## src/rtl/io_bus_arbiter_if.sv

```systemverilog
// Shared data-port bundle between CPU/loader requesters and the arbiter.
// Carries the RAM and memory-mapped IO sides of the port as well.
interface io_bus_arbiter_if #(
    parameter int ADDR_WIDTH = 14
);
    logic                  iCpuReq;
    logic                  iCpuWrite;
    logic [31:0]           iCpuAddr;
    logic [31:0]           iCpuWData;
    logic [31:0]           oCpuRData;
    logic                  oCpuDone;
    logic                  oCpuStall;
    logic                  oCpuBusError;
    logic                  iLoadReq;
    logic [ADDR_WIDTH-1:0] iLoadAddr;
    logic [31:0]           iLoadWData;
    logic                  oLoadAck;
    logic [ADDR_WIDTH-1:0] oMemAddr;
    logic [31:0]           oMemWData;
    logic                  oMemWrite;
    logic [31:0]           iMemRData;
    logic [15:0]           oIoSel;
    logic                  oIoWrite;
    logic                  oIoRead;
    logic [31:0]           oIoWData;
    logic [31:0]           iIoRData;
    logic                  iIoAck;

    modport master (
        output iCpuReq, iCpuWrite, iCpuAddr, iCpuWData,
        output iLoadReq, iLoadAddr, iLoadWData,
        output iMemRData, iIoRData, iIoAck,
        input  oCpuRData, oCpuDone, oCpuStall, oCpuBusError,
        input  oLoadAck, oMemAddr, oMemWData, oMemWrite,
        input  oIoSel, oIoWrite, oIoRead, oIoWData
    );

    modport slave (
        input  iCpuReq, iCpuWrite, iCpuAddr, iCpuWData,
        input  iLoadReq, iLoadAddr, iLoadWData,
        input  iMemRData, iIoRData, iIoAck,
        output oCpuRData, oCpuDone, oCpuStall, oCpuBusError,
        output oLoadAck, oMemAddr, oMemWData, oMemWrite,
        output oIoSel, oIoWrite, oIoRead, oIoWData
    );
endinterface

```

## src/rtl/io_bus_arbiter.sv

```systemverilog
// Shares the data port between the CPU and the UART loader, routing CPU
// accesses to data RAM or memory-mapped IO with an ack timeout.
module io_bus_arbiter #(
    parameter int ADDR_WIDTH     = 14,
    parameter int NUM_IO_DEVICES = 3,
    parameter int TIMEOUT_CYCLES = 255
) (
    input logic             iClock,
    input logic             iReset,
    io_bus_arbiter_if.slave bus
);
    localparam int CW = $clog2(TIMEOUT_CYCLES + 1);
    localparam logic [CW-1:0] LAST = CW'(TIMEOUT_CYCLES - 1);

    typedef enum logic [2:0] {
        IDLE, MEM_WR, MEM_RD, MEM_RESP, IO_WAIT, LOAD, DONE
    } stateT;

    stateT                 state, stateNext;
    logic [CW-1:0]         count, countNext;
    logic                  lastWasLoad, lastWasLoadNext;
    logic [ADDR_WIDTH-1:0] memAddr, memAddrNext;
    logic [31:0]           memWData, memWDataNext;
    logic                  memWrite, memWriteNext;
    logic                  loadAck, loadAckNext;
    logic                  cpuDone, cpuDoneNext;
    logic                  cpuBusError, cpuBusErrorNext;
    logic [31:0]           cpuRData, cpuRDataNext;
    logic [15:0]           ioSel, ioSelNext;
    logic                  ioWrite, ioWriteNext;
    logic                  ioRead, ioReadNext;
    logic [31:0]           ioWData, ioWDataNext;

    logic       isIo;
    logic [3:0] ioIdx;
    logic       ioValid;
    logic       loadWins;
    logic       unusedAddr;

    assign isIo     = (bus.iCpuAddr[31:10] == 22'h3FFFFF);
    assign ioIdx    = bus.iCpuAddr[7:4];
    assign ioValid  = {28'd0, ioIdx} < 32'(NUM_IO_DEVICES);
    // Fairness: a pending CPU request beats the loader right after a load.
    assign loadWins = bus.iLoadReq && !(bus.iCpuReq && lastWasLoad);
    assign unusedAddr = ^bus.iCpuAddr[1:0];

    always_comb begin
        stateNext       = state;
        countNext       = count;
        lastWasLoadNext = lastWasLoad;
        memAddrNext     = memAddr;
        memWDataNext    = memWData;
        memWriteNext    = 1'b0;
        loadAckNext     = 1'b0;
        cpuDoneNext     = 1'b0;
        cpuBusErrorNext = 1'b0;
        cpuRDataNext    = cpuRData;
        ioSelNext       = ioSel;
        ioWriteNext     = ioWrite;
        ioReadNext      = ioRead;
        ioWDataNext     = ioWData;
        unique case (state)
            IDLE: begin
                if (loadWins) begin
                    stateNext       = LOAD;
                    memAddrNext     = bus.iLoadAddr;
                    memWDataNext    = bus.iLoadWData;
                    memWriteNext    = 1'b1;
                    loadAckNext     = 1'b1;
                    lastWasLoadNext = 1'b1;
                end else if (bus.iCpuReq) begin
                    lastWasLoadNext = 1'b0;
                    if (!isIo) begin
                        memAddrNext = bus.iCpuAddr[ADDR_WIDTH+1:2];
                        if (bus.iCpuWrite) begin
                            stateNext    = MEM_WR;
                            memWDataNext = bus.iCpuWData;
                            memWriteNext = 1'b1;
                        end else begin
                            stateNext = MEM_RD;
                        end
                    end else if (!ioValid) begin
                        stateNext       = DONE;
                        cpuDoneNext     = 1'b1;
                        cpuBusErrorNext = 1'b1;
                        cpuRDataNext    = 32'd0;
                    end else begin
                        stateNext   = IO_WAIT;
                        countNext   = '0;
                        ioSelNext   = 16'd1 << ioIdx;
                        ioWriteNext = bus.iCpuWrite;
                        ioReadNext  = ~bus.iCpuWrite;
                        ioWDataNext = bus.iCpuWData;
                    end
                end
            end
            LOAD: stateNext = IDLE;
            MEM_WR: begin
                stateNext   = DONE;
                cpuDoneNext = 1'b1;
            end
            MEM_RD: stateNext = MEM_RESP;
            MEM_RESP: begin
                stateNext    = DONE;
                cpuDoneNext  = 1'b1;
                cpuRDataNext = bus.iMemRData;
            end
            IO_WAIT: begin
                if (bus.iIoAck || count == LAST) begin
                    stateNext   = DONE;
                    cpuDoneNext = 1'b1;
                    ioSelNext   = 16'd0;
                    ioWriteNext = 1'b0;
                    ioReadNext  = 1'b0;
                    // An ack on the final cycle still counts as success.
                    if (bus.iIoAck) begin
                        cpuRDataNext = ioRead ? bus.iIoRData : 32'd0;
                    end else begin
                        cpuBusErrorNext = 1'b1;
                        cpuRDataNext    = 32'd0;
                    end
                end else begin
                    countNext = count + 1'b1;
                end
            end
            DONE: stateNext = IDLE;
            default: stateNext = IDLE;
        endcase
    end

    always_ff @(posedge iClock) begin
        if (iReset) begin
            state       <= IDLE;
            count       <= '0;
            lastWasLoad <= 1'b0;
            memAddr     <= '0;
            memWData    <= 32'd0;
            memWrite    <= 1'b0;
            loadAck     <= 1'b0;
            cpuDone     <= 1'b0;
            cpuBusError <= 1'b0;
            cpuRData    <= 32'd0;
            ioSel       <= 16'd0;
            ioWrite     <= 1'b0;
            ioRead      <= 1'b0;
            ioWData     <= 32'd0;
        end else begin
            state       <= stateNext;
            count       <= countNext;
            lastWasLoad <= lastWasLoadNext;
            memAddr     <= memAddrNext;
            memWData    <= memWDataNext;
            memWrite    <= memWriteNext;
            loadAck     <= loadAckNext;
            cpuDone     <= cpuDoneNext;
            cpuBusError <= cpuBusErrorNext;
            cpuRData    <= cpuRDataNext;
            ioSel       <= ioSelNext;
            ioWrite     <= ioWriteNext;
            ioRead      <= ioReadNext;
            ioWData     <= ioWDataNext;
        end
    end

    assign bus.oCpuRData    = cpuRData;
    assign bus.oCpuDone     = cpuDone;
    assign bus.oCpuStall    = bus.iCpuReq & ~cpuDone;
    assign bus.oCpuBusError = cpuBusError;
    assign bus.oLoadAck     = loadAck;
    assign bus.oMemAddr     = memAddr;
    assign bus.oMemWData    = memWData;
    assign bus.oMemWrite    = memWrite;
    assign bus.oIoSel       = ioSel;
    assign bus.oIoWrite     = ioWrite;
    assign bus.oIoRead      = ioRead;
    assign bus.oIoWData     = ioWData;
endmodule

```

## src/flat_wrapper.sv

```systemverilog
// flat-port wrapper written by rule: the top's interface ports become plain ports
module io_bus_arbiter_flat 
#(
    parameter int ADDR_WIDTH     = 14,
    parameter int NUM_IO_DEVICES = 3,
    parameter int TIMEOUT_CYCLES = 255
)
  (iClock, iReset, bus_iCpuReq, bus_iCpuWrite, bus_iCpuAddr, bus_iCpuWData, bus_iLoadReq, bus_iLoadAddr, bus_iLoadWData, bus_iMemRData, bus_iIoRData, bus_iIoAck, bus_oCpuRData, bus_oCpuDone, bus_oCpuStall, bus_oCpuBusError, bus_oLoadAck, bus_oMemAddr, bus_oMemWData, bus_oMemWrite, bus_oIoSel, bus_oIoWrite, bus_oIoRead, bus_oIoWData);
  io_bus_arbiter_if #(.ADDR_WIDTH(ADDR_WIDTH)) bus_i ();
  input logic iClock;
  input logic iReset;
  input wire logic [$bits(bus_i.iCpuReq)-1:0] bus_iCpuReq;
  input wire logic [$bits(bus_i.iCpuWrite)-1:0] bus_iCpuWrite;
  input wire logic [$bits(bus_i.iCpuAddr)-1:0] bus_iCpuAddr;
  input wire logic [$bits(bus_i.iCpuWData)-1:0] bus_iCpuWData;
  input wire logic [$bits(bus_i.iLoadReq)-1:0] bus_iLoadReq;
  input wire logic [$bits(bus_i.iLoadAddr)-1:0] bus_iLoadAddr;
  input wire logic [$bits(bus_i.iLoadWData)-1:0] bus_iLoadWData;
  input wire logic [$bits(bus_i.iMemRData)-1:0] bus_iMemRData;
  input wire logic [$bits(bus_i.iIoRData)-1:0] bus_iIoRData;
  input wire logic [$bits(bus_i.iIoAck)-1:0] bus_iIoAck;
  output wire logic [$bits(bus_i.oCpuRData)-1:0] bus_oCpuRData;
  output wire logic [$bits(bus_i.oCpuDone)-1:0] bus_oCpuDone;
  output wire logic [$bits(bus_i.oCpuStall)-1:0] bus_oCpuStall;
  output wire logic [$bits(bus_i.oCpuBusError)-1:0] bus_oCpuBusError;
  output wire logic [$bits(bus_i.oLoadAck)-1:0] bus_oLoadAck;
  output wire logic [$bits(bus_i.oMemAddr)-1:0] bus_oMemAddr;
  output wire logic [$bits(bus_i.oMemWData)-1:0] bus_oMemWData;
  output wire logic [$bits(bus_i.oMemWrite)-1:0] bus_oMemWrite;
  output wire logic [$bits(bus_i.oIoSel)-1:0] bus_oIoSel;
  output wire logic [$bits(bus_i.oIoWrite)-1:0] bus_oIoWrite;
  output wire logic [$bits(bus_i.oIoRead)-1:0] bus_oIoRead;
  output wire logic [$bits(bus_i.oIoWData)-1:0] bus_oIoWData;
  assign bus_i.iCpuReq = bus_iCpuReq;
  assign bus_i.iCpuWrite = bus_iCpuWrite;
  assign bus_i.iCpuAddr = bus_iCpuAddr;
  assign bus_i.iCpuWData = bus_iCpuWData;
  assign bus_i.iLoadReq = bus_iLoadReq;
  assign bus_i.iLoadAddr = bus_iLoadAddr;
  assign bus_i.iLoadWData = bus_iLoadWData;
  assign bus_i.iMemRData = bus_iMemRData;
  assign bus_i.iIoRData = bus_iIoRData;
  assign bus_i.iIoAck = bus_iIoAck;
  assign bus_oCpuRData = bus_i.oCpuRData;
  assign bus_oCpuDone = bus_i.oCpuDone;
  assign bus_oCpuStall = bus_i.oCpuStall;
  assign bus_oCpuBusError = bus_i.oCpuBusError;
  assign bus_oLoadAck = bus_i.oLoadAck;
  assign bus_oMemAddr = bus_i.oMemAddr;
  assign bus_oMemWData = bus_i.oMemWData;
  assign bus_oMemWrite = bus_i.oMemWrite;
  assign bus_oIoSel = bus_i.oIoSel;
  assign bus_oIoWrite = bus_i.oIoWrite;
  assign bus_oIoRead = bus_i.oIoRead;
  assign bus_oIoWData = bus_i.oIoWData;
  io_bus_arbiter #(.ADDR_WIDTH(ADDR_WIDTH), .NUM_IO_DEVICES(NUM_IO_DEVICES), .TIMEOUT_CYCLES(TIMEOUT_CYCLES)) u_core (.iClock(iClock), .iReset(iReset), .bus(bus_i));
endmodule
```

## config.mk

```make
export PLATFORM = asap7
export DESIGN_NAME = io_bus_arbiter_flat
export DESIGN_NICKNAME = d
export VERILOG_FILES = /design/src/rtl/io_bus_arbiter_if.sv /design/src/rtl/io_bus_arbiter.sv /design/src/flat_wrapper.sv
export SDC_FILE = /design/constraint.sdc
export NUM_CORES = 1
export LEC_CHECK = 0
export BUFFER_PORTS_ARGS = -buffer_cell BUFx2_ASAP7_75t_R
export CAP_MARGIN = 20
export CORE_MARGIN = 1
export CORE_UTILIZATION = 25
export CORNER = BC
export CTS_CLUSTER_DIAMETER = 10
export DETAILED_ROUTE_END_ITERATION = 8
export GPL_TIMING_DRIVEN = 0
export PLACE_DENSITY = 0.54
export SLEW_MARGIN = 20
export SYNTH_ARGS = -nofsm -noshare
export SYNTH_HDL_FRONTEND = slang
export SYNTH_SLANG_ARGS = --single-unit
```

## constraint.sdc

```tcl
# times in ps, capacitances in fF
create_clock -name iClock -period 270 [get_ports iClock]
set_input_delay 27 -clock iClock [delete_from_list [all_inputs] [get_ports iClock]]
set_output_delay 27 -clock iClock [all_outputs]
set_load 10 [all_outputs]
```

# Yosys cells after proc, flatten, opt, wreduce, memory -nomap -nowiden
# Cells that the tools add are included.
totals:
  wordCells: 117
  register_bits: 144
  input_bits: 180
  out_inout_bits: 133
op_classes:
  n_shift: 1
  order_cmp: 1
  eq_ne: 15
  reduce_logical: 19
  n_mux: 61
  bitwise_logic: 5
  n_addsub: 1
op_table:
  columns: ["cell", "n"]
  rows:
  - ["32-bit 2-to-1 mux", 11]
  - ["32-bit one-hot mux with 3 select lines", 1]
  - ["16-bit 2-to-1 mux", 5]
  - ["14-bit 2-to-1 mux", 3]
  - ["8-bit 2-to-1 mux", 5]
  - ["16-bit one-hot mux with 2 select lines", 1]
  - ["1-bit 2-to-1 mux", 23]
  - ["22-bit equality test (second input constant)", 1]
  - ["6-bit AND reduction", 3]
  - ["8-bit one-hot mux with 2 select lines", 1]
  - ["1-bit by 4-bit left shift with 16-bit output (first input constant)", 1]
  - ["3-bit 2-to-1 mux", 4]
  - ["3-bit one-hot mux with 4 select lines", 1]
  - ["2-bit != test (second input constant)", 5]
  - ["8-bit by 1-bit adder with 8-bit output (second input constant)", 1]
  - ["8-bit equality test (second input constant)", 1]
  - ["3-bit by 2-bit equality test with 1-bit output (second input constant)", 2]
  - ["2-bit by 1-bit != test with 1-bit output (second input constant)", 3]
  - ["1-bit one-hot mux with 2 select lines", 3]
  - ["2-bit nonzero test", 3]
  - ["5-bit AND reduction", 1]
  - ["4-bit by 2-bit less-than comparator with 1-bit output (second input constant)", 1]
  - ["2-bit 2-to-1 mux", 2]
  - ["1-bit inverter", 4]
  - ["14 further kinds", 17]

# Depth between registers and ports, before layout
# Gate-level depths: netlist of run 1.
depth:
  ltp_word: 6
  ltp_mapped: 9

# Worst setup path before layout of run 1
# No wires, ideal clock.
synth_timing:
  path_kind: "register to register"
  start: "register u_core.count[4]"
  end: "register u_core.cpuRData[0], in the netlist u_core.bus.oCpuRData[0]"
  setup_slack_ps: 55.0
  arrival_time_ps: 208.1
  stages_incl_launch_ff: 8
  path_cell_list: "DFFHQNx1 -> OR4x1 -> OR5x1 -> AND3x2 -> OR3x2 -> BUFx6f -> AND2x2 -> OA21x2"
synth_via:
  elab_chain_cells: 4
synth_rtl:
  columns: ["element", "line_no", "source"]
  rows:
  - ["start: declaration", "io_bus_arbiter.sv:20", "logic [CW-1:0] count, countNext;"]
  - ["start signal: assignment", "io_bus_arbiter.sv:149", "count <= countNext;"]
  - ["8-bit equality test", "io_bus_arbiter.sv:109", "if (bus.iIoAck || count == LAST) begin"]
  - ["1-bit logical OR", "io_bus_arbiter.sv:109", null]
  - ["2-bit by 1-bit != test with 1-bit output (no line)", null, null]
  - ["6-bit AND reduction (no line)", null, null]
  - ["end signal: assignment", "io_bus_arbiter.sv:157", "cpuRData <= cpuRDataNext;"]
  - ["end: declaration", "io_bus_arbiter.sv:28", "logic [31:0] cpuRData, cpuRDataNext;"]
# Every way passes these cells.
# A chain may end at the register's enable or synchronous reset.

# Worst setup path in the final report of run 1
layout_timing:
  start: "register u_core.count[4]"
  end: "register u_core.cpuRData[30], in the netlist u_core.bus.oCpuRData[30]"
# Same word-level chain as after synthesis.

==> results.sh, run 1 <==
export IMPL_period_share=0.913
export IMPL_die_height_microns=22.1
export IMPL_m2_length_mm=1.20
export IMPL_rows=73
export IMPL_grt_pass1_vias=9188
export IMPL_fp_dieW_microns=22.1
export IMPL_holdPathEnd="u_core.lastWasLoad"
export IMPL_dpl_instance_area_sq_um=127
export IMPL_antennaDiodeCount=0
export IMPL_hp_class="in -> reg"
export IMPL_status="finished clean"
export IMPL_tns_ps=0
export IMPL_p_per_area_nw_per_um2=20300
export IMPL_syn2layout_area_growth_pct=45.9
export IMPL_postCtsSetupRepairBufs=0
export IMPL_clk_pin_slew_ps=15
export IMPL_worst_ep_arrival_time_ps=306
export IMPL_final_cell_area_sq_um=147
export IMPL_grt_max_degree=17
export IMPL_top_layer="M5"
export IMPL_num_vias=9251
export IMPL_r2r_start="u_core.count[4]"
export IMPL_place_congestion=0.555
export IMPL_cts_buffers=17
export IMPL_synth_largest_area_cell="DFFHQNx1"
export IMPL_drt_iter0_markers=89
export IMPL_drcViolationCount=0
export IMPL_hp_start="bus_iLoadReq"
export IMPL_ioPinCount=313
export IMPL_ys_seq_area_frac=0.418
export IMPL_r2r_end="u_core.bus.oCpuRData[30]"
export IMPL_slowest_stage="DFFHQNx1"
export IMPL_yosysWarnings=1
export IMPL_crit_path_max_incr_delay_ps=49
export IMPL_grt_total_usage=0.0788
export IMPL_cts_sinks=144
export IMPL_ir_worst_vdd_mv=6.31
export IMPL_viasPerCell=6.23
export IMPL_synth_cells=824
export IMPL_hold_worst_slack_ps=3.36
export IMPL_syn_num_nets=1004
export IMPL_r2r_cells=8
export IMPL_synth_area_sq_um=101
export IMPL_synth_area_leaders="DFFHQNx1, OA211x2, AO21x1"
export IMPL_worstPathCellList="OR4x1, OR5x1, AND3x2, OR3x2, BUFx6f, AND2x2, OA21x2, BUFx2"
export IMPL_m3_length_mm=1.51
export IMPL_ys_ff_latch=144
export IMPL_routed_wl_mm=3.19
export IMPL_firstDrtPassIters=4
export IMPL_htree_levels=4
export IMPL_finalClockSkew_ps=5.62
export IMPL_cp_max_fo=10
export IMPL_hold_viol=0
export IMPL_cts_resized=0
export IMPL_drive_above_1_share=0.587
export IMPL_clock_latency_ps=65
export IMPL_fin_nets=1505
export IMPL_final_max_slew_viol_count=0
export IMPL_worst_pin_slew_ps=54.5
export IMPL_final_setup_worst_slack_ps=23.5
export IMPL_crit_family="simple AND/OR/NAND/NOR gates"
export IMPL_p_leak_nw=96.1
export IMPL_worstSetupPathType="reg -> reg"
export IMPL_setup_worst_path_start_class="flop"
export IMPL_slew_headroom=0.830
export IMPL_place_hpwl_mm=2.39
export IMPL_ys_types=33
export IMPL_cp_buffers_inverters=2
export IMPL_grt_ovfl_total=0
export IMPL_grt_first_pass_wirelength_mm=4.78
export IMPL_dp_slack_ps=39.2
export IMPL_max_cap_viol_count=0
export IMPL_cts_root_buffer="BUFx4"
export IMPL_worstPathRequired_ps=330
export IMPL_avgRoutedWirePerCell_microns=2.15
export IMPL_die_area_sq_um=486
export IMPL_hold_depth=5
export IMPL_clockBufferDepth=2
export IMPL_cp_end_kind="flop"
export IMPL_detail_route_antenna_nets=0
export IMPL_cts_tree="done"
export IMPL_synth_avg_cell_area_sq_um=0.122
export IMPL_port_buffers=309
export IMPL_worst_r2r_setup_slack_ps=24
export IMPL_fmax_ghz=4.06
export IMPL_setup_viol_count_final=0
export IMPL_wl_m4_microns=323
export IMPL_core_area_sq_um=394
export IMPL_start_util=0.255
export IMPL_cts_hold_buffers=166
export IMPL_rsz0062_at_grt="false"
export IMPL_yosysTopAreaCellShare=0.418
export IMPL_min_period_ps=246
stage by stage:
step / utilization / cells / power (W)
finish: 0.372 / 1484 / 0.00298
global route: 0.372 / 1484 / 0.00306
CTS: 0.371 / 1477 / 0.00300
detailed placement: 0.323 / 1279 / 0.00195
global placement: 0.323 / 1279 / 0.00195
floorplan: - / 824 / 0.00173
power breakdown:
part / total [W] / internal (W) / switching, W / leakage, nW
registers: 0.00101 / 0.000948 / 0.0000573 / 23.6
logic: 0.000973 / 0.000391 / 0.000583 / 66.4
clock network: 0.000998 / 0.000638 / 0.000360 / 6.17
cell type report:
class,instances,area [sq um]
Clock buffer,27,5.96
Timing Repair Buffer,482,35.1
Multi-Input combinational cell,476,47.4
Inverter,145,6.34
Sequential cell,144,42.0
Buffer,59,4.74
Tap cell,146,4.26
Fill cell,1932,247
Clock inverter,5,0.729
synth_stat cells (all sizes together):
library cell    n
OAI21           4
AND3           15
OR4             4
NOR2           27
OR3             5
AND4           14
OR5             1
OA31            1
AO22           32
NAND3           1
DFFHQN        144
AOI21           5
AOI221          1
AND2           85
OA21           38
OR2             2
XOR2            1
NAND2          58
INV           145
AO32            1
AND5            1
AOI211          3
OA211          81
AOI22           2
AO21           93
OA22            1
BUF            59
layer usage:
layer,vias to the layer above,GRT usage
M4,192,0.0349
M1,3730,-
M5,0,0.0265
M3,591,0.160
M7,-,0
M6,0,0
M2,4738,0.163
worst reg2reg max path: stages (launching register included):
cell and delay (ps):
DFFHQNx1 49, OR4x1 30, OR5x1 39, AND3x2 21, OR3x2 34, BUFx6f 23, AND2x2 19, OA21x2 16
BUFx2 13
state kept, by name, summed over array words and instances (netlist names), 3 cells and up:
signal / count
u_core.bus.oCpuRData: 32
u_core.bus.oIoWData: 32
u_core.bus.oMemWData: 32
u_core.bus.oIoSel: 16
u_core.bus.oMemAddr: 14
u_core.count: 8
u_core.state: 3
placed cells by master, fill, tap and decap left out, types with 4 or more instances in the layout:
cell      netlist  layout
DFFHQNx1      144     144
AO21x1         92      92
OA211x2        81      81
AND2x2         85      85
BUFx2          47     531
NOR2x1         27      27
NAND2x1        58      58
OAI21x1         4       4
AO22x1         32      32
BUFx6f          4       4
BUFx24          0       4
OA21x2         38      38
OR4x1           4       4
OR3x1           4       4
AND4x1         14      14
AOI21x1         5       5
INVx1         145     145
BUFx10          0      16
AND3x1         14      14
BUFx3           7       7
cell families after synthesis:
logic type,Yosys count,share of synthesized area
compound gates,262,0.281
buf+inv,204,0.110
simple gates,213,0.190
flops,144,0.418
xor+xnor,1,0.00160
how the worst max path moves through the flow:
stage | startpoint | to | slack [ps] | cells past startpoint
2_1_floorplan | u_core.count[4] | u_core.bus.oCpuRData[0] | 55 | 7
3_3_place_gp | u_core.count[4] | u_core.bus.oCpuRData[26] | 38 | 7
3_5_place_dp | u_core.count[4] | u_core.bus.oCpuRData[0] | 39 | 7
4_1_cts | u_core.count[4] | u_core.bus.oCpuRData[0] | 26 | 8
5_1_grt | u_core.count[4] | u_core.bus.oCpuRData[30] | 18 | 8
6_report | u_core.count[4] | u_core.bus.oCpuRData[30] | 24 | 8
(Power assumes the default switching activity.)
==> run 2: changes to the inputs <==
--- a/config.mk
+++ b/config.mk
@@ -8,12 +8,12 @@
 export BUFFER_PORTS_ARGS = -buffer_cell BUFx2_ASAP7_75t_R
 export CAP_MARGIN = 20
 export CORE_MARGIN = 1
-export CORE_UTILIZATION = 25
+export CORE_UTILIZATION = 50
 export CORNER = BC
 export CTS_CLUSTER_DIAMETER = 10
 export DETAILED_ROUTE_END_ITERATION = 8
 export GPL_TIMING_DRIVEN = 0
-export PLACE_DENSITY = 0.54
+export PLACE_DENSITY = 0.88
 export SLEW_MARGIN = 20
 export SYNTH_ARGS = -nofsm -noshare
 export SYNTH_HDL_FRONTEND = slang
==> run 2 against run 1 <==
Critical path depth shrank 1. Clock power grew 4%. Sequential share of layout area grew 0.65 points. Critical path type unchanged. Critical endpoint is now u_core.bus.oCpuRData[10].
==> results.sh, run 2 (synthesis gave the netlist of run 1 again) <==
export IMPL_m2_length_microns=913
export IMPL_crit_family="simple AND/OR/NAND/NOR gates"
export IMPL_detail_route_antenna_nets=0
export IMPL_mostFrequentLayoutCell="BUFx2"
export IMPL_setup_viol_count_final=0
export IMPL_grt_total_usage=0.129
export IMPL_final_max_slew_viol_count=0
export IMPL_cts_buffers=17
export IMPL_grt_ovfl_total=0
export IMPL_worstPathCellList="OR4x1, OR5x1, AND3x2, OR3x2, BUFx6f, AND2x2, OA21x2"
export IMPL_firstDrtPassIters=4
export IMPL_syn2layout_area_growth_pct=42.6
export IMPL_slowest_stage="DFFHQNx1"
export IMPL_routed_wl_mm=2.84
export IMPL_tns_ps=0
export IMPL_cp_max_fo=10
export IMPL_antennaDiodeCount=0
export IMPL_max_cap_viol_count=0
export IMPL_grt_pass1_vias=9115
export IMPL_m3_length_mm=1.35
export IMPL_viasPerCell=6.73
export IMPL_avgRoutedWirePerCell_microns=2.02
export IMPL_clock_latency_ps=61
export IMPL_grt_max_degree=17
export IMPL_die_height_microns=16.2
export IMPL_grt_first_pass_wirelength_mm=4.40
export IMPL_worst_ep_arrival_time_ps=287
export IMPL_fp_dieW_microns=16.2
export IMPL_min_period_ps=231
export IMPL_drt_iter0_markers=232
export IMPL_hold_depth=3
export IMPL_p_leak_nw=95.2
export IMPL_mostFrequentLayoutCells="BUFx2, INVx1, DFFHQNx1"
export IMPL_path_depth=7
export IMPL_postCtsSetupRepairBufs=0
export IMPL_setup_worst_path_start_class="flop"
export IMPL_slew_headroom=0.857
export IMPL_die_area_sq_um=262
export IMPL_cts_resized=0
export IMPL_port_buffers=309
export IMPL_wl_m4_microns=374
export IMPL_place_congestion=0.587
export IMPL_place_hpwl_mm=2.06
export IMPL_worst_pin_slew_ps=45.8
export IMPL_postLayoutCoreUtil=0.722
export IMPL_start_util=0.506
export IMPL_nFillCells=923
export IMPL_cts_root_buffer="BUFx4"
export IMPL_cts_sinks=144
export IMPL_finalClockSkew_ps=3.57
export IMPL_status="finished clean"
export IMPL_ir_worst_vdd_mv=7.85
export IMPL_cp_buffers_inverters=1
export IMPL_htree_levels=4
export IMPL_clockBufferDepth=2
export IMPL_rsz0062_at_grt="false"
export IMPL_p_per_area_nw_per_um2=21000
export IMPL_crit_path_max_incr_delay_ps=50
export IMPL_cp_end_kind="flop"
export IMPL_fin_nets=1475
export IMPL_hp_class="in -> reg"
export IMPL_clk_pin_slew_ps=13
export IMPL_dpl_instance_area_sq_um=126
export IMPL_period_share=0.856
export IMPL_drive_above_1_share=0.577
export IMPL_hold_viol=0
export IMPL_core_area_sq_um=199
export IMPL_rows=52
export IMPL_cts_tree="done"
export IMPL_drcViolationCount=0
export IMPL_final_cell_area_sq_um=143
export IMPL_num_vias=9492
export IMPL_ioPinCount=313
export IMPL_worstSetupPathType="reg -> reg"
export IMPL_worstPathRequired_ps=326
export IMPL_r2r_cells=7
export IMPL_fmax_ghz=4.33
[run 2: cell types whose count changed in the layout (fill, tap and decap cells not counted)]
cell / before / now
BUFx2: 531 / 499
BUFx12: 2 / 3
BUFx24: 4 / 5
BUFx4f: 3 / 2
CKINVDCx5p33: 1 / 0
INVx3: 1 / 2
[run 2: final timing paths]
check                             endpoint  slack [ps]            startpoint
hold / removal     u_core.bus.oMemAddr[12]           1      bus_iCpuAddr[14]
hold reg to reg       u_core.bus.oIoSel[3]          37  u_core.bus.oIoSel[3]
setup reg to reg  u_core.bus.oCpuRData[10]          39       u_core.count[4]
setup / recovery  u_core.bus.oCpuRData[10]          39       u_core.count[4]
[run 2: cell type report]
type / count / area, sq um / share of cell area
clock buffer: 26 / 6.37 / 0.0444
multi-input combinational: 476 / 47.4 / 0.331
clock inverter: 5 / 0.481 / 0.00336
timing repair buffer: 452 / 33.0 / 0.230
sequential: 144 / 42.0 / 0.293
buffer: 59 / 4.74 / 0.0331
inverter: 145 / 6.34 / 0.0442
tap: 104 / 3.03 / 0.0212
[run 2: what timing repair did]
action	4_1_cts	5_1_grt
endpoints found under the hold margin	106	2
endpoints found under the setup margin	0	0
hold buffers	141	2
[run 2: metal layers]
metal  GRT usage  part of all wire  vias to the layer above
M5        0.0583             0.072                        0
M3         0.263              0.47                      795
M1             -                 -                     3669
M2         0.262              0.32                     4816
M4        0.0483              0.13                      212
M6             0                 0                        0
M7             0                 0                        -
[run 2: worst register-to-register path, stage by stage, from the launching register on]
cell      delay (ps)
DFFHQNx1          50
OR4x1             30
OR5x1             39
AND3x2            21
OR3x2             34
BUFx6f            21
AND2x2            16
OA21x2            16
[run 2: report_power, final]
group | total (W) | switching, W | internal (W) | leakage, nW
Sequential | 0.00101 | 0.0000585 | 0.000948 | 23.6
Combinational | 0.000960 | 0.000576 | 0.000384 | 65.0
Clock | 0.00104 | 0.000350 | 0.000691 | 6.64
Total | 0.00301 | 0.000984 | 0.00202 | 95.2
[run 2: stage by stage]
stage / instances / setup slack [ps] / total power [W] / hold WS (ps)
after global routing: 1411 / 34.0 / 0.00307 / 0.0851
after global placement: 1237 / 43.3 / 0.00193 / 37.0
final: 1411 / 38.9 / 0.00301 / 1.41
after detailed placement: 1237 / 41.8 / 0.00194 / 36.7
after CTS: 1409 / 41.0 / 0.00300 / 0.489
after floorplan: 824 / 55.0 / 0.00173 / 35.7
==> run 3: changes to the inputs <==
--- a/config.mk
+++ b/config.mk
@@ -5,10 +5,13 @@
 export SDC_FILE = /design/constraint.sdc
 export NUM_CORES = 1
 export LEC_CHECK = 0
+export ABC_AREA = 1
 export BUFFER_PORTS_ARGS = -buffer_cell BUFx2_ASAP7_75t_R
 export CAP_MARGIN = 20
+export CELL_PAD_IN_SITES_DETAIL_PLACEMENT = 0
+export CELL_PAD_IN_SITES_GLOBAL_PLACEMENT = 1
 export CORE_MARGIN = 1
-export CORE_UTILIZATION = 50
+export CORE_UTILIZATION = 39
 export CORNER = BC
 export CTS_CLUSTER_DIAMETER = 10
 export DETAILED_ROUTE_END_ITERATION = 8
==> run 3 against run 2 <==
Area after synthesis rose by 18%. Combinational power rose by 110%. Via count rose by 8.2%. Clock-buffer cell count fell by 3.
==> results.sh, run 3 <==
export IMPL_grt_ovfl_total=0
export IMPL_final_cells=1690
export IMPL_ys_ff_latch=144
export IMPL_final_max_slew_viol_count=0
export IMPL_worst_r2r_setup_slack_ps=33
export IMPL_cp_end_kind="flop"
export IMPL_finalClockSkew_ps=3.51
export IMPL_cp_max_fo=10
export IMPL_yosysWarnings=1
export IMPL_hp_class="in -> reg"
export IMPL_grt_max_degree=17
export IMPL_die_height_microns=19.5
export IMPL_mostFrequentLayoutCell="BUFx2"
export IMPL_cts_resized=0
export IMPL_synth_largest_area_cell="DFFHQNx1"
export IMPL_ys_seq_area_frac=0.353
export IMPL_num_vias=10300
export IMPL_synth_cells=979
export IMPL_dp_cells=1417
export IMPL_synth_ff_type="DFFHQNx1"
export IMPL_start_util=0.396
export IMPL_p_leak_nw=109
export IMPL_drcViolationCount=0
export IMPL_p_per_area_nw_per_um2=24200
export IMPL_antennaDiodeCount=0
export IMPL_setup_worst_path_start_class="flop"
export IMPL_r2r_end="u_core.bus.oCpuRData[8]"
export IMPL_rsz0062_at_grt="false"
export IMPL_synth_area_sq_um=119
export IMPL_yosysTopAreaCellShare=0.353
export IMPL_grt_total_usage=0.101
export IMPL_rows=64
export IMPL_htree_levels=4
export IMPL_worst_pin_slew_ps=79.9
export IMPL_syn_num_nets=1159
export IMPL_setup_viol_count_final=0
export IMPL_fp_dieW_microns=19.5
export IMPL_ioPinCount=313
export IMPL_worstPathRequired_ps=328
export IMPL_syn2layout_area_growth_pct=42.6
export IMPL_drt_iter0_markers=161
export IMPL_clockBufferDepth=2
export IMPL_ir_worst_vdd_mv=8.23
export IMPL_slew_headroom=0.750
export IMPL_tns_ps=0
export IMPL_clk_pin_slew_ps=15
export IMPL_place_congestion=0.563
export IMPL_routed_wl_mm=3.13
export IMPL_cts_buffers=17
export IMPL_hp_start="bus_iCpuWData[21]"
export IMPL_synth_avg_cell_area_sq_um=0.121
export IMPL_hold_viol=0
export IMPL_viasPerCell=6.08
export IMPL_port_buffers=310
export IMPL_place_hpwl_mm=2.34
export IMPL_grt_pass1_vias=10100
export IMPL_core_area_sq_um=300
export IMPL_min_period_ps=237
export IMPL_hold_depth=5
export IMPL_firstDrtPassIters=4
export IMPL_die_area_sq_um=379
export IMPL_multi_input_area_sq_um=64.9
export IMPL_detail_route_antenna_nets=0
export IMPL_fmax_ghz=4.21
export IMPL_synth_area_leaders="DFFHQNx1, OAI21x1, AOI21x1"
export IMPL_synth_commonest_cells="INVx1, DFFHQNx1, OAI21x1"
export IMPL_holdPathEnd="u_core.bus.oIoWData[21]"
export IMPL_drive_above_1_share=0.490
export IMPL_cts_root_buffer="BUFx4"
export IMPL_cts_tree="done"
export IMPL_cts_sinks=144
export IMPL_grt_first_pass_wirelength_mm=4.95
export IMPL_r2r_start="u_core.count[0]"
export IMPL_yosysMostFrequentCell="INVx1"
export IMPL_ys_types=24
export IMPL_avgRoutedWirePerCell_microns=1.85
export IMPL_clock_latency_ps=62
export IMPL_seq_area_sq_um=42.0
export IMPL_worstSetupPathType="reg -> reg"
export IMPL_mostFrequentLayoutCells="BUFx2, INVx1, DFFHQNx1"
export IMPL_r2r_cells=12
export IMPL_max_cap_viol_count=0
export IMPL_worst_ep_arrival_time_ps=295
export IMPL_period_share=0.879
export IMPL_fin_nets=1729
export IMPL_async_flop_share=0
export IMPL_postCtsSetupRepairBufs=0
export IMPL_nFillCells=1593
export IMPL_status="finished clean"
## run 3: cells by family (layout without fill, tap and decap cells)
group	after synthesis	in the layout	synth area share
compound gates	317	317	0.298
xor+xnor	3	3	0.00405
simple gates	293	293	0.243
flops	144	144	0.353
buf+inv	222	805	0.102
## run 3: where the power goes
group	leakage, nW	internal [W]	switching, W
sequential	23.6	0.00106	0.0000859
clock	5.82	0.000577	0.000372
combinational	79.2	0.000683	0.00132
## run 3: worst max-delay path by stage
stage / start / to / slack [ps] / cells after the start
global route: u_core.count[0] / u_core.bus.oCpuRData[3] / 25 / 12
floorplan: u_core.state[0] / u_core.bus.oCpuRData[0] / 61 / 9
detailed placement: u_core.state[1] / u_core.count[7] / 39 / 8
finish: u_core.count[0] / u_core.bus.oCpuRData[8] / 33 / 12
global placement: u_core.state[1] / u_core.count[7] / 37 / 8
CTS: u_core.state[0] / u_core.bus.oCpuRData[0] / 35 / 10
## run 3: critical path, cell delays in order (launching register included)
cell	delay, ps
DFFHQNx1	49
INVx2	11
NOR2x1	12
NAND2x1	9
OAI21x1	17
NOR2x2	17
INVx2	13
OAI21x1	11
BUFx6f	20
BUFx2	30
OAI21x1	15
AOI21x1	8
BUFx2	17
## run 3: final cells by class
type / instances / area share
multi-input combinational: 613 / 0.382
clock inverter: 9 / 0.00911
sequential: 144 / 0.248
timing repair buffer: 551 / 0.237
clock buffer: 23 / 0.0308
tap: 128 / 0.0220
inverter: 158 / 0.0411
buffer: 64 / 0.0301
## run 3: per-layer routing
layer | vias up | wire length [microns] | GRT usage
M7 | - | 0 | 0
M6 | 0 | 0 | 0
M5 | 0 | 171 | 0.0356
M4 | 195 | 275 | 0.0389
M3 | 568 | 1510 | 0.205
M2 | 5268 | 1170 | 0.214
M1 | 4241 | - | -
## run 3: repair_timing
action	CTS	global route
endpoints found under the setup margin	0	0
hold buffers	241	0
endpoints found under the hold margin	113	0
## run 3: through the flow
stage | area, sq um | setup slack [ps] | hold slack [ps] | util | total power (W)
finish | 170 | 32.5 | 3.34 | 0.564 | 0.00410
detailed placement | 145 | 38.9 | 36.2 | 0.483 | 0.00309
floorplan | 119 | 60.9 | 31.4 | - | 0.00274
global route | 170 | 25.0 | 0.492 | 0.564 | 0.00421
CTS | 170 | 34.6 | 1.03 | 0.564 | 0.00412
global placement | 145 | 37.3 | 36.0 | 0.483 | 0.00308
